The PDK used here is ASAP7 with modified .lib files: the timing, capacitance and power values were changed, while the .lef, .gds and wire RC files are unchanged. All results below are for the modified .lib, and differ from what the original PDK gives.

## config.mk

```make
export PLATFORM = asap7
export DESIGN_NAME = serial_to_parallel_aligner
export DESIGN_NICKNAME = d
export VERILOG_FILES = /design/src/rtl/serial_to_parallel_aligner.sv
export SDC_FILE = /design/constraint.sdc
export NUM_CORES = 1
export LEC_CHECK = 0
export BUFFER_PORTS_ARGS = -buffer_cell BUFx2_ASAP7_75t_R
export CAP_MARGIN = 15
export CORE_MARGIN = 1.2
export CORE_UTILIZATION = 30
export CORNER = TC
export CTS_BUF_LIST = BUFx8_ASAP7_75t_R
export DETAILED_ROUTE_END_ITERATION = 6
export PLACE_DENSITY = 0.47
export SLEW_MARGIN = 20
export SYNTH_ARGS = -nofsm -noshare
export SYNTH_HDL_FRONTEND = slang
export SYNTH_SLANG_ARGS = --single-unit
export TC_NLDM_LIB_FILES = /design/modified/asap7sc7p5t_AO_RVT_TT_nldm_211120.lib /design/modified/asap7sc7p5t_INVBUF_RVT_TT_nldm_220122.lib /design/modified/asap7sc7p5t_OA_RVT_TT_nldm_211120.lib /design/modified/asap7sc7p5t_SIMPLE_RVT_TT_nldm_211120.lib /design/modified/asap7sc7p5t_SEQ_RVT_TT_nldm_220123.lib
```

## constraint.sdc

```tcl
# times in ps, capacitances in fF
create_clock -name CLK -period 211 [get_ports CLK]
set_clock_uncertainty 5 [all_clocks]
set_input_delay 31.65 -clock CLK [delete_from_list [all_inputs] [get_ports CLK]]
set_output_delay 31.65 -clock CLK [all_outputs]
set_load 0.5 [all_outputs]
```

## src/rtl/serial_to_parallel_aligner.sv

```systemverilog
// Serial-to-parallel byte aligner: hunts for COMMA in the bit stream, confirms LOCK_COUNT aligned
// commas, then emits every following byte. Optional macro COMMA_STRIP_EN suppresses VALID_OUT on commas.

module serial_to_parallel_aligner #(
    parameter logic [7:0]  COMMA      = 8'hBC,
    parameter int unsigned LOCK_COUNT = 4
) (
    input  logic       CLK,
    input  logic       RESET,
    input  logic       SERIAL_IN,
    output logic [7:0] DATA_OUT,
    output logic       VALID_OUT,
    output logic       ACTIVE
);

    typedef enum logic [1:0] {StSearch, StSync, StActive} state_e;

    localparam logic [3:0] LockTarget = 4'(LOCK_COUNT);

    state_e     state_q, state_d;
    // Only the seven most recent bits are stored; SERIAL_IN supplies the eighth.
    logic [6:0] shreg_q;
    logic [2:0] bit_cnt_q, bit_cnt_d;
    logic [3:0] comma_cnt_q, comma_cnt_d;
    logic [7:0] data_q, data_d;
    logic       valid_q, valid_d;
    logic       active_q;

    logic [7:0] word;
    logic       is_comma;
    logic       boundary;

    assign word     = {shreg_q, SERIAL_IN};
    assign is_comma = (word == COMMA);
    assign boundary = (bit_cnt_q == 3'd7);

    always_comb begin
        state_d     = state_q;
        bit_cnt_d   = bit_cnt_q;
        comma_cnt_d = comma_cnt_q;
        data_d      = data_q;
        valid_d     = 1'b0;
        unique case (state_q)
            StSearch: begin
                if (is_comma) begin
                    bit_cnt_d   = 3'd0;
                    comma_cnt_d = 4'd1;
                    state_d     = (LOCK_COUNT == 1) ? StActive : StSync;
                end
            end
            StSync: begin
                bit_cnt_d = bit_cnt_q + 3'd1;
                if (boundary) begin
                    if (is_comma) begin
                        comma_cnt_d = comma_cnt_q + 4'd1;
                        if (comma_cnt_d == LockTarget) begin
                            state_d = StActive;
                        end
                    end else begin
                        // Misaligned run: drop it and hunt again from the next edge.
                        state_d     = StSearch;
                        comma_cnt_d = 4'd0;
                        bit_cnt_d   = 3'd0;
                    end
                end
            end
            StActive: begin
                bit_cnt_d = bit_cnt_q + 3'd1;
                if (boundary) begin
                    data_d = word;
`ifdef COMMA_STRIP_EN
                    valid_d = ~is_comma;
`else
                    valid_d = 1'b1;
`endif
                end
            end
            default: begin
                state_d = StSearch;
            end
        endcase
    end

    always_ff @(posedge CLK or negedge RESET) begin
        if (!RESET) begin
            state_q     <= StSearch;
            shreg_q     <= 7'd0;
            bit_cnt_q   <= 3'd0;
            comma_cnt_q <= 4'd0;
            data_q      <= 8'h00;
            valid_q     <= 1'b0;
            active_q    <= 1'b0;
        end else begin
            state_q     <= state_d;
            shreg_q     <= word[6:0];
            bit_cnt_q   <= bit_cnt_d;
            comma_cnt_q <= comma_cnt_d;
            data_q      <= data_d;
            valid_q     <= valid_d;
            active_q    <= (state_d == StActive);
        end
    end

    assign DATA_OUT  = data_q;
    assign VALID_OUT = valid_q;
    assign ACTIVE    = active_q;

endmodule

```

## asap7_excerpts/config.mk

```make
# From asap7/config.mk (excerpt)
# The design's config.mk overrides what is set with ?=.
export DONT_USE_CELLS          = *x1p*_ASAP7* *xp*_ASAP7*
export DONT_USE_CELLS          += SDF* ICG*
export PLACE_DENSITY ?= 0.60
export MIN_ROUTING_LAYER       ?= M2
export MIN_CLK_ROUTING_LAYER   ?= M4
export MAX_ROUTING_LAYER       ?= M7
```

## asap7_excerpts/tech.lef

```lef
# From asap7/lef/asap7_tech_1x_201209.lef (excerpt)
LAYER M2
  TYPE ROUTING ;
  DIRECTION HORIZONTAL ;
  WIDTH 0.018 ;
  PITCH 0.045 0.036 ;
END M2
LAYER M3
  TYPE ROUTING ;
  DIRECTION VERTICAL ;
  PITCH 0.036 ;
  WIDTH 0.018 ;
END M3
LAYER M4
  TYPE ROUTING ;
  DIRECTION HORIZONTAL ;
  PITCH 0.048 ;
  WIDTH 0.024 ;
END M4
LAYER M5
  TYPE ROUTING ;
  DIRECTION VERTICAL ;
  PITCH 0.048 ;
  WIDTH 0.024 ;
END M5
LAYER M6
  TYPE ROUTING ;
  DIRECTION HORIZONTAL ;
  PITCH 0.064 ;
  WIDTH 0.032 ;
END M6
LAYER M7
  TYPE ROUTING ;
  DIRECTION VERTICAL ;
  PITCH 0.064 ;
  WIDTH 0.032 ;
  TYPE ROUTING ;
  DIRECTION VERTICAL ;
END M7
# From asap7/lef/asap7sc7p5t_28_R_1x_220121a.lef (excerpt)
SITE asap7sc7p5t
  CLASS CORE ;
  SIZE 0.054 BY 0.270 ;
END asap7sc7p5t
```

## asap7_excerpts/setRC.tcl

```tcl
# From asap7/setRC.tcl (excerpt)
# kohm/um and fF/um, for estimates until the routed wires are extracted.
set_layer_rc -layer M2 -resistance 4.62311E-02 -capacitance 1.84542E-01
set_layer_rc -layer M3 -resistance 3.63251E-02 -capacitance 1.53955E-01
set_layer_rc -layer M4 -resistance 2.03083E-02 -capacitance 1.89434E-01
set_layer_rc -layer M5 -resistance 1.93005E-02 -capacitance 1.71593E-01
set_layer_rc -layer M6 -resistance 1.18619E-02 -capacitance 1.76146E-01
set_layer_rc -layer M7 -resistance 1.25311E-02 -capacitance 1.47030E-01
set_wire_rc -signal -resistance 3.23151E-02 -capacitance 1.73323E-01
set_wire_rc -clock -resistance 5.13971E-02 -capacitance 1.44549E-01
```

## asap7_excerpts/modified/cells.lib

```liberty
/* Modified .lib (not the original ASAP7 values) */
/* An excerpt, not the whole library; the values are the modified ones that the flow read. It holds,
   for a selection of cell families, the type with the most instances after synthesis (run 1). It
   also covers part of the worst setup path after synthesis (run 1). Delay tables are given for some
   arcs of that path, cut to the rows and columns near its slews and loads. The other tables are
   samples, cut to their first index points. Units and nominal conditions, the same in each file,
   are given once. Other cells, attributes and tables are omitted. */
/* /design/modified/asap7sc7p5t_AO_RVT_TT_nldm_211120.lib (modified) */
library (asap7sc7p5t_AO_RVT_TT_nldm_211120) {
  delay_model : table_lookup;
  capacitive_load_unit (1,ff);
  leakage_power_unit : "1pW";
  time_unit : "1ps";
  voltage_unit : "1V";
  nom_voltage : 0.7;
  lu_table_template (delay_template_7x7_x1) {
    variable_1 : input_net_transition;
    variable_2 : total_output_net_capacitance;
  }
  cell (AO21x1_ASAP7_75t_R) {
    area : 0.08748;
    leakage_power () {
      value : 157.733;
    }
    pin (Y) {
      direction : output;
      function : "(A1 * A2) + (B)";
      timing () {
        related_pin : "A1";
        timing_sense : positive_unate;
        timing_type : combinational;
        cell_rise (delay_template_7x7_x1) {
          index_1 ("5, 10");
          index_2 ("0.72, 1.44");
          values ( \
            "11.2751, 13.4881", \
            "12.0243, 14.2362" \
          );
        }
      }
    }
    pin (A1) {
      direction : input;
      capacitance : 0.728393;
    }
    pin (A2) {
      direction : input;
      capacitance : 0.746726;
    }
    pin (B) {
      direction : input;
      capacitance : 0.747665;
    }
  }
}
/* /design/modified/asap7sc7p5t_INVBUF_RVT_TT_nldm_220122.lib (modified) */
library (asap7sc7p5t_INVBUF_RVT_TT_nldm_211120) {
  lu_table_template (delay_template_7x7_x1) {
    variable_1 : input_net_transition;
    variable_2 : total_output_net_capacitance;
  }
  cell (BUFx3_ASAP7_75t_R) {
    area : 0.08748;
    leakage_power () {
      value : 198.497;
    }
    pin (Y) {
      direction : output;
      function : "A";
      timing () {
        related_pin : "A";
        timing_sense : positive_unate;
        timing_type : combinational;
        cell_rise (delay_template_7x7_x1) {
          index_1 ("5, 10, 20");
          index_2 ("1.44, 2.88, 5.76");
          values ( \
            "9.81498, 11.3555, 14.0572", \
            "10.9491, 12.482, 15.182", \
            "13.0556, 14.5732, 17.255" \
          );
        }
      }
    }
    pin (A) {
      direction : input;
      capacitance : 0.73662;
    }
  }
  cell (INVx1_ASAP7_75t_R) {
    area : 0.04374;
    leakage_power () {
      value : 60.3674;
    }
    pin (Y) {
      direction : output;
      function : "!A";
      timing () {
        related_pin : "A";
        timing_sense : negative_unate;
        timing_type : combinational;
        cell_rise (delay_template_7x7_x1) {
          index_1 ("5, 10, 20");
          index_2 ("0.72, 1.44");
          values ( \
            "4.00615, 5.70792", \
            "5.04563, 6.73722", \
            "6.72406, 8.85579" \
          );
        }
      }
    }
    pin (A) {
      direction : input;
      capacitance : 0.712917;
    }
  }
}
/* /design/modified/asap7sc7p5t_OA_RVT_TT_nldm_211120.lib (modified) */
library (asap7sc7p5t_OA_RVT_TT_nldm_211120) {
  lu_table_template (delay_template_7x7_x1) {
    variable_1 : input_net_transition;
    variable_2 : total_output_net_capacitance;
  }
  power_lut_template (power_template_7x7_x1) {
    variable_1 : input_transition_time;
    variable_2 : total_output_net_capacitance;
  }
  cell (OA211x2_ASAP7_75t_R) {
    area : 0.11664;
    pin (Y) {
      direction : output;
      function : "(A1 * B * C) + (A2 * B * C)";
      timing () {
        related_pin : "A2";
        timing_sense : positive_unate;
        timing_type : combinational;
        cell_fall (delay_template_7x7_x1) {
          index_1 ("10, 20");
          index_2 ("1.44, 2.88");
          values ( \
            "35.518, 39.7932", \
            "38.657, 42.9275" \
          );
        }
      }
    }
    pin (A1) {
      direction : input;
      capacitance : 0.483211;
    }
    pin (A2) {
      direction : input;
      capacitance : 0.511739;
    }
    pin (B) {
      direction : input;
      capacitance : 0.389874;
    }
    pin (C) {
      direction : input;
      capacitance : 0.400409;
    }
  }
  cell (OA21x2_ASAP7_75t_R) {
    area : 0.10206;
    leakage_power () {
      value : 186.713;
    }
    pin (Y) {
      direction : output;
      function : "(A1 * B) + (A2 * B)";
      timing () {
        related_pin : "A2";
        timing_sense : positive_unate;
        timing_type : combinational;
        cell_fall (delay_template_7x7_x1) {
          index_1 ("10, 20, 40");
          index_2 ("1.44, 2.88");
          values ( \
            "27.1218, 30.8635", \
            "30.5245, 34.2647", \
            "37.0246, 40.7864" \
          );
        }
      }
      internal_power () {
        related_pin : "B";
        when : "(!A1 * A2)";
        rise_power (power_template_7x7_x1) {
          index_1 ("5, 10, 20");
          index_2 ("1.44, 2.88");
          values ( \
            "0.229987, 0.241101", \
            "0.225084, 0.235863", \
            "0.219543, 0.224533" \
          );
        }
      }
    }
    pin (A1) {
      direction : input;
      capacitance : 0.549137;
    }
    pin (A2) {
      direction : input;
      capacitance : 0.579042;
    }
    pin (B) {
      direction : input;
      capacitance : 0.566927;
    }
  }
}
/* /design/modified/asap7sc7p5t_SIMPLE_RVT_TT_nldm_211120.lib (modified) */
library (asap7sc7p5t_SIMPLE_RVT_TT_nldm_211120) {
  lu_table_template (delay_template_7x7_x1) {
    variable_1 : input_net_transition;
    variable_2 : total_output_net_capacitance;
  }
  power_lut_template (power_template_7x7_x1) {
    variable_1 : input_transition_time;
    variable_2 : total_output_net_capacitance;
  }
  cell (AND5x1_ASAP7_75t_R) {
    area : 0.11664;
    leakage_power () {
      value : 57.5814;
    }
    pin (Y) {
      direction : output;
      function : "(A * B * C * D * E)";
      timing () {
        related_pin : "A";
        timing_sense : positive_unate;
        timing_type : combinational;
        cell_rise (delay_template_7x7_x1) {
          index_1 ("5, 10");
          index_2 ("5.76, 11.52, 23.04");
          values ( \
            "41.298, 58.9471, 93.1988", \
            "42.1304, 59.7691, 94.0507" \
          );
        }
      }
    }
    pin (A) {
      direction : input;
      capacitance : 0.541227;
    }
    pin (B) {
      direction : input;
      capacitance : 0.491045;
    }
    pin (C) {
      direction : input;
      capacitance : 0.490071;
    }
    pin (D) {
      direction : input;
      capacitance : 0.491582;
    }
    pin (E) {
      direction : input;
      capacitance : 0.530275;
    }
  }
  cell (NAND2x1_ASAP7_75t_R) {
    area : 0.08748;
    leakage_power () {
      value : 122.256;
    }
    pin (Y) {
      direction : output;
      function : "(!A) + (!B)";
      timing () {
        related_pin : "A";
        timing_sense : negative_unate;
        timing_type : combinational;
        cell_rise (delay_template_7x7_x1) {
          index_1 ("5, 10, 20");
          index_2 ("0.72, 1.44, 2.88");
          values ( \
            "8.92431, 11.4735, 16.4456", \
            "10.3995, 13.0324, 17.9879", \
            "13.5456, 16.1289, 21.1458" \
          );
        }
      }
      internal_power () {
        related_pin : "B";
        rise_power (power_template_7x7_x1) {
          index_1 ("5, 10, 20");
          index_2 ("0.72, 1.44, 2.88");
          values ( \
            "0.180322, 0.187495, 0.193305", \
            "0.173228, 0.178848, 0.185349", \
            "0.166211, 0.170487, 0.176964" \
          );
        }
      }
    }
    pin (A) {
      direction : input;
      capacitance : 0.901067;
    }
    pin (B) {
      direction : input;
      capacitance : 0.901201;
    }
  }
  cell (NOR3x1_ASAP7_75t_R) {
    area : 0.16038;
    leakage_power () {
      value : 125.539;
    }
    pin (Y) {
      direction : output;
      function : "(!A * !B * !C)";
      timing () {
        related_pin : "A";
        timing_sense : negative_unate;
        timing_type : combinational;
        cell_rise (delay_template_7x7_x1) {
          index_1 ("5, 10, 20");
          index_2 ("0.72, 1.44");
          values ( \
            "6.59761, 8.74879", \
            "7.56727, 9.7781", \
            "9.29297, 11.8354" \
          );
        }
      }
    }
    pin (A) {
      direction : input;
      capacitance : 1.25005;
    }
    pin (B) {
      direction : input;
      capacitance : 1.2143;
    }
    pin (C) {
      direction : input;
      capacitance : 1.17344;
    }
  }
  cell (OR3x1_ASAP7_75t_R) {
    area : 0.08748;
    leakage_power () {
      value : 86.9321;
    }
    pin (Y) {
      direction : output;
      function : "(A) + (B) + (C)";
    }
    pin (A) {
      direction : input;
      capacitance : 0.632915;
    }
    pin (B) {
      direction : input;
      capacitance : 0.591776;
    }
    pin (C) {
      direction : input;
      capacitance : 0.592082;
    }
  }
  cell (OR3x2_ASAP7_75t_R) {
    area : 0.10206;
    pin (Y) {
      direction : output;
      function : "(A) + (B) + (C)";
      timing () {
        related_pin : "A";
        timing_sense : positive_unate;
        timing_type : combinational;
        cell_fall (delay_template_7x7_x1) {
          index_1 ("5, 10, 20");
          index_2 ("2.88, 5.76");
          values ( \
            "25.8018, 30.4336", \
            "26.5372, 31.1728", \
            "28.3512, 32.9898" \
          );
        }
      }
    }
    pin (A) {
      direction : input;
      capacitance : 0.632862;
    }
    pin (B) {
      direction : input;
      capacitance : 0.58969;
    }
    pin (C) {
      direction : input;
      capacitance : 0.621103;
    }
  }
  cell (OR4x1_ASAP7_75t_R) {
    area : 0.10206;
    pin (Y) {
      direction : output;
      function : "(A) + (B) + (C) + (D)";
      timing () {
        related_pin : "D";
        timing_sense : positive_unate;
        timing_type : combinational;
        cell_fall (delay_template_7x7_x1) {
          index_1 ("10, 20");
          index_2 ("1.44, 2.88");
          values ( \
            "29.22, 33.8385", \
            "30.5397, 35.1577" \
          );
        }
      }
    }
    pin (A) {
      direction : input;
      capacitance : 0.637907;
    }
    pin (B) {
      direction : input;
      capacitance : 0.590485;
    }
    pin (C) {
      direction : input;
      capacitance : 0.586121;
    }
    pin (D) {
      direction : input;
      capacitance : 0.606938;
    }
  }
  cell (TIEHIx1_ASAP7_75t_R) {
    area : 0.04374;
    leakage_power () {
      value : 0.605015;
    }
    pin (H) {
      direction : output;
      function : "1";
    }
  }
  cell (XOR2x2_ASAP7_75t_R) {
    area : 0.16038;
    leakage_power () {
      value : 279.975;
    }
    pin (Y) {
      direction : output;
      function : "(A * !B) + (!A * B)";
      timing () {
        related_pin : "A";
        timing_sense : positive_unate;
        timing_type : combinational;
        when : "!B";
        cell_rise (delay_template_7x7_x1) {
          index_1 ("5, 10");
          index_2 ("1.44, 2.88");
          values ( \
            "21.9495, 25.672", \
            "23.0989, 26.8189" \
          );
        }
      }
    }
    pin (A) {
      direction : input;
      capacitance : 0.856378;
    }
    pin (B) {
      direction : input;
      capacitance : 0.903989;
    }
  }
}
/* /design/modified/asap7sc7p5t_SEQ_RVT_TT_nldm_220123.lib (modified) */
library (asap7sc7p5t_SEQ_RVT_TT_nldm_220123) {
  lu_table_template (delay_template_7x7) {
    variable_1 : input_net_transition;
    variable_2 : total_output_net_capacitance;
  }
  power_lut_template (passive_power_template_7x1) {
    variable_1 : input_transition_time;
  }
  cell (DFFASRHQNx1_ASAP7_75t_R) {
    area : 0.37908;
    leakage_power () {
      value : 236.615;
    }
    pin (QN) {
      direction : output;
      function : "IQN";
      timing () {
        related_pin : "CLK";
        timing_sense : non_unate;
        timing_type : rising_edge;
        cell_fall (delay_template_7x7) {
          index_1 ("5, 10, 20");
          index_2 ("0.72, 1.44, 2.88");
          values ( \
            "30.3435, 33.7171, 38.9853", \
            "31.3361, 34.7176, 39.9883", \
            "33.2834, 36.6658, 41.9376" \
          );
        }
      }
    }
    pin (CLK) {
      direction : input;
      capacitance : 0.416609;
      internal_power () {
        when : "(!D * !RESETN * !SETN * !QN)";
        rise_power (passive_power_template_7x1) {
          index_1 ("5, 10");
          values ( \
            "0.38984, 0.385598" \
          );
        }
      }
    }
    pin (D) {
      direction : input;
      capacitance : 0.505511;
    }
    pin (RESETN) {
      direction : input;
      capacitance : 0.665811;
    }
    pin (SETN) {
      direction : input;
      capacitance : 0.971505;
    }
    ff (IQN,IQNN) {
      clear : "!SETN";
      clocked_on : "CLK";
      next_state : "!D";
      preset : "!RESETN";
    }
  }
}
```

Results with the modified .lib:
## Cells and area after synthesis (run 1), for the excerpt's cell types

Cells by type:

| cell type | number | area of all instances (µm²) |
|---|---|---|
| DFFASRHQNx1 | 25 | 9.477 |
| INVx1 | 20 | 0.875 |
| NAND2x1 | 11 | 0.962 |
| OA21x2 | 10 | 1.021 |
| OA211x2 | 7 | 0.816 |
| AO21x1 | 5 | 0.437 |
| OR3x1 | 5 | 0.437 |
| NOR3x1 | 3 | 0.481 |
| AND5x1 | 3 | 0.350 |
| OR4x1 | 3 | 0.306 |
| BUFx3 | 2 | 0.175 |
| XOR2x2 | 1 | 0.160 |
| OR3x2 | 1 | 0.102 |
| TIEHIx1 | 1 | 0.044 |
| other types (11) | 21 | 2.012 |
| all cells | 118 | 17.656 |

## Slew, load and delay along the worst setup path after synthesis (run 1)

OpenSTA, ideal clock, no wires.

- Path type: reg-to-reg
- Clock arrival at the launching flip-flop: 0.0 ps

Arcs:

| cell type | pins | transitions | input slew (ps) | load capacitance (fF) | arc delay (ps) |
|---|---|---|---|---|---|
| DFFASRHQNx1 | CLK->QN | rise->fall | 0.0 | 2.19 | 35.5 |
| OR4x1 | D->Y | fall->fall | 19.2 | 1.88 | 31.8 |
| OR3x2 | A->Y | fall->fall | 15.5 | 4.42 | 30.0 |
| OA211x2 | A2->Y | fall->fall | 17.3 | 0.58 | 35.3 |
| OA21x2 | A2->Y | fall->fall | 13.6 | 0.50 | 25.9 |

- Arrival time: 158.5 ps
- Required time: 201.1 ps
- Slack: 42.6 ps

Results with the modified .lib:
==> results of run 1 <==
[cell type report]
class	count	area, µm²	share of cell area, %
Clock buffer	3	0.5249	2.432
Clock inverter	1	0.07290	0.3378
Inverter	23	1.050	4.865
Multi-Input combinational cell	66	6.838	31.69
Sequential cell	25	9.477	43.92
Tap cell	54	1.575	7.297
Tie cell	25	1.094	5.068
Timing Repair Buffer	13	0.9477	4.392
[Yosys cell counts]
cell                      n  area share [%]
NAND2x1_ASAP7_75t_R      11             5.5
INVx2_ASAP7_75t_R         3            0.99
OR3x1_ASAP7_75t_R         5             2.5
OR4x1_ASAP7_75t_R         3             1.7
AND5x1_ASAP7_75t_R        3             2.0
NOR2x1_ASAP7_75t_R        3             1.5
DFFASRHQNx1_ASAP7_75t_R  25              54
AND3x1_ASAP7_75t_R        2            0.99
TIEHIx1_ASAP7_75t_R       1            0.25
AOI221x1_ASAP7_75t_R      1             1.2
AO21x1_ASAP7_75t_R        5             2.5
AOI21x1_ASAP7_75t_R       2             1.3
OR3x2_ASAP7_75t_R         1            0.58
NOR3x1_ASAP7_75t_R        3             2.7
OR2x2_ASAP7_75t_R         3             1.5
AO32x1_ASAP7_75t_R        1            0.66
XOR2x2_ASAP7_75t_R        1            0.91
OAI21x1_ASAP7_75t_R       1            0.66
AND2x2_ASAP7_75t_R        1            0.50
INVx1_ASAP7_75t_R        20             5.0
BUFx2_ASAP7_75t_R         1            0.41
OA211x2_ASAP7_75t_R       7             4.6
AND4x1_ASAP7_75t_R        3             1.7
OA21x2_ASAP7_75t_R       10             5.8
BUFx3_ASAP7_75t_R         2            0.99
[where the power goes]
part           internal (mW)  switching [mW]  leakage, nW
sequential             0.153          0.0179         3.17
combinational         0.0264          0.0234         10.7
clock                 0.0414          0.0452        0.785
[logic make-up after synthesis]
group | Yosys count | share of synthesized area [%]
simple gates | 38 | 21.14
xor+xnor | 1 | 0.9083
flops | 25 | 53.67
buf+inv | 26 | 7.349
compound gates | 27 | 16.68
other cells | 1 | 0.2477
[metrics by stage]
step                util, %  area [µm²]  instances
floorplan                 -       18.71        142
global placement      37.67       20.91        205
detailed placement    37.67       20.91        205
CTS                   38.74       21.51        209
global route          38.88       21.58        210
finish                38.88       21.58        210
[worst reg2reg max path, stage delays in order (launching register included)]
cell and delay, ps:
DFFASRHQNx1_ASAP7_75t_R 39, OR4x1_ASAP7_75t_R 33, OR3x2_ASAP7_75t_R 33, OA211x2_ASAP7_75t_R 38
OA21x2_ASAP7_75t_R 26
[path summary, 6_finish.rpt]
path                                  endpoint  cells after the start
worst max-delay path              bit_cnt_q[1]                      4
worst min-delay path              bit_cnt_q[0]                      1
worst max register to register    bit_cnt_q[1]                      4
worst min register to register      shreg_q[2]                      1
max in group asynchronous       comma_cnt_q[2]                      1
min in group CLK                    shreg_q[0]                      2
[sequential cells by signal (all words and copies together), names as in the netlist]
name,flops
ACTIVE,1
DATA_OUT,8
VALID_OUT,1
bit_cnt_q,3
comma_cnt_q,4
shreg_q,7
state_q,1
[layer usage]
metal	GRT usage [%]	vias up
M2	9.589	654
M6	0	0
M3	6.923	46
M5	1.549	0
M4	1.250	11
M7	0	-
M1	-	447
[cells in the final DEF (no fill, tap or decap)]
master,count
AND2x2_ASAP7_75t_R,1
NAND2x1_ASAP7_75t_R,11
AND3x1_ASAP7_75t_R,2
AO32x1_ASAP7_75t_R,1
INVx1_ASAP7_75t_R,20
BUFx8_ASAP7_75t_R,3
OAI21x1_ASAP7_75t_R,1
INVx2_ASAP7_75t_R,3
NOR2x1_ASAP7_75t_R,3
DFFASRHQNx1_ASAP7_75t_R,25
TIEHIx1_ASAP7_75t_R,25
OR4x1_ASAP7_75t_R,3
AO21x1_ASAP7_75t_R,5
OR3x2_ASAP7_75t_R,1
BUFx2_ASAP7_75t_R,13
OR2x2_ASAP7_75t_R,3
AND4x1_ASAP7_75t_R,3
NOR3x1_ASAP7_75t_R,3
INVx3_ASAP7_75t_R,1
AOI21x1_ASAP7_75t_R,2
XOR2x2_ASAP7_75t_R,1
OA21x2_ASAP7_75t_R,10
OA211x2_ASAP7_75t_R,7
OR3x1_ASAP7_75t_R,5
AOI221x1_ASAP7_75t_R,1
AND5x1_ASAP7_75t_R,3
[repair_timing]
item	4_1_cts	5_1_grt
endpoints found under the setup margin	0	0
endpoints found under the hold margin	0	1
hold buffers	0	1
==> parameters.txt, run 1 <==
Parameter                              Value

STA
  Worst slew margin relative to its limit ... about four fifths
  Min cycle time layout ... approximately 180 ps
  Unrepaired setup endpoints after global routing ... no
  Final count of negative-setup-slack endpoints ... 0
  Post-route clock period utilization ... 84.31%
  Pins Over Slew Limit ... 0
  Worst hold margin ... roughly 11 ps
  Final Hold Vio Count ... 0
  Worst path setup slack after routing ... 33.10 ps
  Total Neg Setup Slack ... 0 ps
  Transition time of the tightest slew-check pin ... approximately 69 ps
  Peak Freq ... between 5000 and 6000 MHz

CTS
  Root buffer cell ... BUFx8_ASAP7_75t_R
  Clock transition at the register clock pins on the worst setup and hold paths after CTS ... between 10 and 15 ps
  Worst-skew pair later-pin latency ... slightly below 30 ps
  Clock tree from TritonCTS ... built
  Total number of clock tree sinks ... 25
  CTS H-tree depth ... 1
  Number of CTS-inserted buffers ... 3
  Total of cells resized after clock tree synthesis ... 0
  Maximum buffer depth of the clock tree ... 2
  Setup Fix Bufs, Post-CTS ... 0

Routing
  Post-route DRC violation count ... 0
  Antenna Violating Nets Remaining ... 0
  Top metal layer carrying routed signals ... M5
  DRT Wirelength ... between 300 and 400 µm
  Detail Route M4 WL ... approximately 23 µm
  Routed via count ... ~1.2k
  M3 wire len ... between 100 and 150 µm
  Wire length on M2 ... around 130 µm
  Average routed wire per standard cell ... 1.467 µm
  Detailed-route vias per instance ... between 5 and 6
  First-pass iteration count of the detailed router ... 2
  DRC violation total after the first TritonRoute iteration ... 23

Critical path
  Buffer and inverter count on the worst path ... 0
  Critical path data arrival time ... 198 ps
  Kind of end point of the critical path ... flop
  Crit start category ... flop
  Register-to-Register Setup Slack ... between 30 and 40 ps
  Critical path data required time ... around 230 ps
  Startpoint of the most critical register-to-register path ... shreg_q[2]
  Startpoint of the worst setup timing path ... shreg_q[2]
  Worst path slowest cell ... DFFASRHQNx1_ASAP7_75t_R
  Ordered cell list for the critical path ... OR4x1 > OR3x2 > OA211x2 > OA21x2
  Slowest cell delay on critical path ... just under 40 ps
  Type of the worst setup path ... flop to flop
  Family with the most delay on the worst path ... simple AND/OR/NAND/NOR gates
  Critical path fanouts, max ... 8

Final layout
  Nets@finish ... between 150 and 200
  Number of fill cells ... between 200 and 300
  Layout area overhead ... 22.22%
  Diodes inserted ... 0
  Share of final-layout standard cells stronger than drive strength 1 ... 27.56%

Place
  I/O Buffers ... 12
  Last weighted congestion value of the routability-driven placer ... between 0.5 and 0.6
  Worst slack, placed ... roughly 36 ps
  Dpl hpwl ... 213 µm

Power
  Leak Pwr ... 14.64 nW
  Peak supply drop ... 2.696 mV
  P per Cell Area ... about 14000 mW/mm²
  Total chip power ... roughly 0.31 mW

Floorplan
  Width of the die ... around 10 µm
  Core Footprint ... between 50 and 60 µm²
  Top-Level Pins ... 13
  Die area ... 101.4 µm²
  Rows ... 27
  Initial cell density of the core ... 31.81%
  Die Ht ... 10.07 µm

Run status
  Outcome ... finished, final reports clean

Global route
  Wire length of the first global-routing pass ... 498 µm
  Global route overflow ... 0
  Gr usage total ... 3.929%
  Largest net degree at the start of global routing ... 26
  Vias in the first global route ... between 1k and 1.5k

Synth
  Synthesis warning total ... 1
  Number of synthesized register bits ... 25
  Yosys cell types ... 25
  Post-synthesis instance area ... about 18 µm²
  Sequential fraction of the synthesis area ... 53.67%
  Syn Area/Cell ... approximately 0.15 µm²
  Cell count after synthesis ... 118

Worst hold path
  Worst hold path type ... input pin to async pin

Job
  Max-capacitance violation count ... 0
Note: power is estimated with default switching activity, not from simulation.
==> run 2, diff against run 1 <==
--- a/config.mk
+++ b/config.mk
@@ -12,7 +12,7 @@
 export CORNER = TC
 export CTS_BUF_LIST = BUFx8_ASAP7_75t_R
 export DETAILED_ROUTE_END_ITERATION = 6
-export PLACE_DENSITY = 0.47
+export PLACE_DENSITY = 0.49
 export SLEW_MARGIN = 20
 export SYNTH_ARGS = -nofsm -noshare
 export SYNTH_HDL_FRONTEND = slang
==> constraint.sdc (replaced) <==
# times in ps, capacitances in fF
create_clock -name CLK -period 140 [get_ports CLK]
set_clock_uncertainty 5 [all_clocks]
set_input_delay 21 -clock CLK [delete_from_list [all_inputs] [get_ports CLK]]
set_output_delay 21 -clock CLK [all_outputs]
set_load 0.5 [all_outputs]
Results with the modified .lib:
==> run 2 against run 1 <==
  * The run now ends with hold timing, setup timing unresolved
  * Global-route usage increased by 0.15 points
  * Die area is the same
  * Flip-flop and latch count did not move
  * Maximum frequency up 6.4%
  * Largest cell class unchanged
==> parameters.txt, run 2 (same netlist as run 1, synthesis figures left out) <==
Parameter                              Value

Run status
  Outcome ... complete, but fails checks
  Failing checks ... hold timing, setup timing

Final layout
  Layout area overhead ... 40.71%
  Largest register FFs ... 8
  Share of final-layout standard cells stronger than drive strength 1 ... between 40% and 50%
  Nets@finish ... just under 200
  Commonest cells after routing, fill and taps aside ... BUFx3_ASAP7_75t_R (29), DFFASRHQNx1_ASAP7_75t_R (25), TIEHIx1_ASAP7_75t_R (25)
  Fin area ... ~25 µm²
  Leading cell type in the layout, fill and taps excluded ... BUFx3_ASAP7_75t_R
  Diodes inserted ... 0

CTS
  Maximum buffer depth of the clock tree ... 2
  Total number of clock tree sinks ... 25
  Root buffer cell ... BUFx8_ASAP7_75t_R
  Clock transition at the register clock pins on the worst setup and hold paths after CTS ... approximately 12 ps
  Number of CTS-inserted buffers ... 3
  CTS H-tree depth ... 1
  Worst-skew pair later-pin latency ... just under 30 ps
  Clock tree from TritonCTS ... built

Global route
  Wire length of the first global-routing pass ... 526 µm
  Global route overflow ... 0
  Vias in the first global route ... about 1.2k
  Gr usage total ... 4.078%
  Largest net degree at the start of global routing ... 26

STA
  Worst slew margin relative to its limit ... just under 80%
  Unrepaired setup endpoints after global routing ... yes
  Pins Over Slew Limit ... 0
  Min cycle time layout ... roughly 170 ps
  Final count of negative-setup-slack endpoints ... 17
  Peak Freq ... roughly 6000 MHz
  Worst path setup slack after routing ... -27.16 ps
  Post-route clock period utilization ... 119.4%
  Final Hold Vio Count ... 1
  Worst hold margin ... -0.1271 ps
  Transition time of the tightest slew-check pin ... ~67 ps

Place
  Worst slack, placed ... -27.00 ps
  Placed Instance Area ... approximately 23 µm²
  Dpl hpwl ... 236.1 µm
  Last weighted congestion value of the routability-driven placer ... roughly 0.53
  I/O Buffers ... 12

Routing
  DRC violation total after the first TritonRoute iteration ... 16
  Antenna Violating Nets Remaining ... 0
  Average routed wire per standard cell ... around 1.3 µm
  Detailed-route vias per instance ... ~5.4
  Routed via count ... approximately 1.3k
  Post-route DRC violation count ... 0
  First-pass iteration count of the detailed router ... 2
  DRT Wirelength ... about 330 µm

Floorplan
  Width of the die ... 10.07 µm
  Top-Level Pins ... 13
  Die area ... 101.4 µm²
  Core Footprint ... about 56 µm²
  Die Ht ... a little over 10 µm
  Rows ... 27
  Initial cell density of the core ... approximately a third

Critical path
  Critical path fanouts, max ... 7
  Kind of end point of the critical path ... flop
  Slowest cell delay on critical path ... around 36 ps
  Worst path slowest cell ... OA211x2_ASAP7_75t_R
  Type of the worst setup path ... flop to flop
  Critical path data arrival time ... around 190 ps
  Crit start category ... flop
  Critical path data required time ... 160 ps
  Ordered cell list for the critical path ... OR4x1 > OR3x2 > OA211x2 > OA21x2

Power
  Peak supply drop ... 6.656 mV
  Leak Pwr ... 20.50 nW
  P per Cell Area ... between 20000 and 25000 mW/mm²
  Total chip power ... 0.4977 mW

Worst hold path
  Worst hold path type ... input pin to async pin

Job
  Max-capacitance violation count ... 0
## run 2: cell count changes in the layout (fill, tap and decap cells not counted), sizes merged
cell and change:
INV +1, BUF +32
## run 2: area by class of cell
type / instances / area [µm²]
repair inverters: 1 / 0.08748
flip-flops and latches: 25 / 9.477
repair buffers: 45 / 3.922
clock inverters: 1 / 0.08748
fillers: 292 / 30.66
tie cells: 25 / 1.094
inverters: 23 / 1.094
multi-input cells: 66 / 6.984
well taps: 54 / 1.575
clock buffers: 3 / 0.5249
## run 2: where the power goes
part / leakage [nW] / switching, mW / internal (mW)
Sequential: 3.17 / 0.0122 / 0.231
Clock: 0.815 / 0.0691 / 0.0631
Combinational: 16.5 / 0.0588 / 0.0636
Total: 20.5 / 0.140 / 0.358
## run 2: repair_timing
| item | 4_1_cts | 5_1_grt |
|---|---|---|
| setup endpoints to repair | 17 | 18 |
| cloned | 1 | 0 |
| hold buffers | 1 | 0 |
| gates resized for setup | 7 | 2 |
| pin swaps | 4 | 1 |
| setup buffers | 6 | 2 |
| hold endpoints to repair | 1 | 0 |
## run 2: worst max-delay path, delay by kind of cell (launching register included)
family           cells  cell delay [ps]
AO/OA/AOI/OAI        2               62
AND/OR/NAND/NOR      2               59
flip-flops           1               35
## run 2: stage by stage
stage	instances	util, %	setup TNS [ps]
after floorplan	142	-	-269.8
final	243	44.76	-200.5
after global routing	243	44.76	-254.6
after global placement	229	41.56	-225.6
after CTS	241	44.31	-181.8
after detailed placement	229	41.56	-233.2
## run 2: routing by layer
metal,part of all wire [%],routed length [µm],global-route usage (%),vias to the layer above
M5,1.5,5,0.9209,0
M1,-,-,-,512
M6,0,0,0,0
M4,6.1,20,1.331,11
M3,48,158,8.258,58
M2,43,141,9.248,724
M7,0,0,0,-
## run 2: final timing paths
kind | cells after the start | slack (ps) | end | startpoint
setup reg to reg | 4 | -27 | bit_cnt_q[1] | shreg_q[2]
hold / removal | 1 | -0.1 | DATA_OUT[2] | RESET
hold reg to reg | 2 | 34 | shreg_q[4] | shreg_q[3]
min in group CLK | 2 | 0.8 | shreg_q[0] | SERIAL_IN
setup / recovery | 4 | -27 | bit_cnt_q[1] | shreg_q[2]
max in group asynchronous | 1 | 116 | comma_cnt_q[3] | RESET
==> run 3, diff against run 2 <==
==> constraint.sdc (replaced) <==
# times in ps, capacitances in fF
create_clock -name CLK -period 140 [get_ports CLK]
set_clock_uncertainty 5 [all_clocks]
set_input_delay 21 -clock CLK [delete_from_list [all_inputs] [get_ports CLK]]
set_output_delay 21 -clock CLK [all_outputs]
set_load 1 [all_outputs]
Results with the modified .lib:
==> run 3 against run 2 <==
  * The run still ends with hold timing, setup timing unresolved
  * First-iteration DRC count is 25% lower
  * Clock power hardly changed
  * Final cell count stayed put
  * Flip-flop and latch count stayed put
  * Core utilization is 0.052 points higher
  * Die area stayed put
  * Critical endpoint unchanged
  * Sequential share of layout area hardly changed
  * Setup slack better by 0.12 ps
  * Via count is 0.15% lower
  * Register-to-register slack hardly changed
  * Sequential power hardly changed
==> parameters.txt, run 3 (same netlist as run 1, synthesis figures left out) <==
Parameter                              Value

STA
  Final count of negative-setup-slack endpoints ... 17
  Worst path setup slack after routing ... -27.04 ps
  Peak Freq ... roughly 6000 MHz
  Pins Over Slew Limit ... 0
  Transition time of the tightest slew-check pin ... ~67 ps
  Final Hold Vio Count ... 1
  Total Neg Setup Slack ... -200.4 ps
  Unrepaired setup endpoints after global routing ... yes
  Worst hold margin ... -0.1213 ps
  Worst slew margin relative to its limit ... about four fifths
  Min cycle time layout ... between 150 and 200 ps
  Post-route clock period utilization ... 119.3%

Critical path
  Startpoint of the worst setup timing path ... shreg_q[2]
  Number of cells on the worst reg-to-reg path ... 4
  Crit start category ... flop
  R2R Path End ... bit_cnt_q[1]
  Kind of end point of the critical path ... flop
  Type of the worst setup path ... flop to flop
  Startpoint of the most critical register-to-register path ... shreg_q[2]
  Critical path fanouts, max ... 7
  Critical path data arrival time ... between 150 and 200 ps
  Critical path data required time ... approximately 160 ps
  Register-to-Register Setup Slack ... -27 ps

Final layout
  Leading cell type in the layout, fill and taps excluded ... BUFx3_ASAP7_75t_R
  Share of final-layout standard cells stronger than drive strength 1 ... between 40 and 50%
  Largest register FFs ... 8
  Nets@finish ... 193
  Number of fill cells ... slightly below 300
  Diodes inserted ... 0
  Final std cells w/o fill ... ~240
  Commonest cells after routing, fill and taps aside ... BUFx3_ASAP7_75t_R (28), DFFASRHQNx1_ASAP7_75t_R (25), TIEHIx1_ASAP7_75t_R (25)
  Layout area overhead ... 40.88%
  Fin area ... around 25 µm²

Routing
  DRT Wirelength ... between 300 and 400 µm
  First-pass iteration count of the detailed router ... 2
  Post-route DRC violation count ... 0
  M3 wire len ... ~160 µm
  Antenna Violating Nets Remaining ... 0
  Routed via count ... 1303
  Detail Route M4 WL ... roughly 20 µm
  Average routed wire per standard cell ... between 1 and 1.5 µm
  Wire length on M2 ... between 100 and 150 µm
  DRC violation total after the first TritonRoute iteration ... 12
  Detailed-route vias per instance ... about 5.4

Run status
  Failing checks ... hold timing, setup timing
  Outcome ... complete, but fails checks

Power
  Peak supply drop ... around 6.9 mV
  P per Cell Area ... around 20000 mW/mm²
  Leak Pwr ... about 21 nW
  Total chip power ... between 0.4 and 0.5 mW

CTS
  CTS H-tree depth ... 1
  Worst-skew pair later-pin latency ... 29 ps
  Maximum buffer depth of the clock tree ... 2
  Total number of clock tree sinks ... 25
  Number of CTS-inserted buffers ... 3
  Root buffer cell ... BUFx8_ASAP7_75t_R
  Clock tree from TritonCTS ... built
  Clock transition at the register clock pins on the worst setup and hold paths after CTS ... 12 ps

Place
  Dpl hpwl ... about 240 µm
  Placed Instance Area ... between 20 and 25 µm²
  Total placed cells including tap cells ... between 200 and 250
  Last weighted congestion value of the routability-driven placer ... 0.5277
  Worst slack, placed ... -27.00 ps
  I/O Buffers ... 12

Floorplan
  Initial cell density of the core ... a little under a third
  Width of the die ... approximately 10 µm
  Top-Level Pins ... 13
  Die Ht ... roughly 10 µm
  Rows ... 27
  Die area ... 101.4 µm²
  Core Footprint ... 55.51 µm²

Job
  Max-capacitance violation count ... 0

Global route
  Gr usage total ... 4.078%
  Vias in the first global route ... about 1.2k
  Wire length of the first global-routing pass ... about 530 µm
  Global route overflow ... 0
  Largest net degree at the start of global routing ... 26

Worst hold path
  Worst hold path type ... input pin to async pin
==> run 3: per-stage QoR <==
stage | utilization, % | hold slack (ps)
6_report | 44.81 | -0.1213
5_1_grt | 44.81 | 0.7117
4_1_cts | 44.31 | 0.6482
3_5_place_dp | 41.56 | 21.42
3_3_place_gp | 41.56 | 21.40
2_1_floorplan | - | 3.726
==> run 3: report_power, final <==
group / total [mW] / internal [mW] / switching, mW
sequential: 0.243 / 0.231 / 0.0122
clock: 0.132 / 0.0631 / 0.0691
combinational: 0.122 / 0.0636 / 0.0586
total: 0.498 / 0.358 / 0.140
==> run 3: how the worst max path moves through the flow <==
stage,end,cells after the start
3_3_place_gp,bit_cnt_q[1],4
4_1_cts,bit_cnt_q[1],4
2_1_floorplan,bit_cnt_q[1],4
5_1_grt,bit_cnt_q[1],4
3_5_place_dp,bit_cnt_q[1],4
6_report,bit_cnt_q[1],4
==> run 3: critical path: stages, from the launching register on <==
cell                     delay [ps]
DFFASRHQNx1_ASAP7_75t_R          35
OR4x1_ASAP7_75t_R                30
OR3x2_ASAP7_75t_R                29
OA211x2_ASAP7_75t_R              36
OA21x2_ASAP7_75t_R               26
==> run 3: cell type report <==
type	count	area, µm²	share of cell area (%)
well taps	54	1.575	6.331
clock buffers	3	0.5249	2.110
clock inverters	1	0.08748	0.3517
inverters	23	1.094	4.396
repair buffers	45	3.951	15.89
tie cells	25	1.094	4.396
flip-flops and latches	25	9.477	38.10
multi-input cells	66	6.984	28.08
repair inverters	1	0.08748	0.3517
==> run 3: repair_timing <==
action,CTS,global route
pin swaps,4,1
hold buffers,1,0
setup endpoints to repair,17,18
resized for setup,7,3
gates cloned,1,0
endpoints found under the hold margin,1,0
setup buffers,6,2
==> run 3: routing by layer <==
layer  up-vias  global-route usage (%)  part of all wire, %
M5           0                  0.9209                  1.5
M1         512                       -                    -
M3          52                   8.258                   48
M2         728                   9.248                   43
M7           -                       0                    0
M6           0                       0                    0
M4          11                   1.331                  6.2
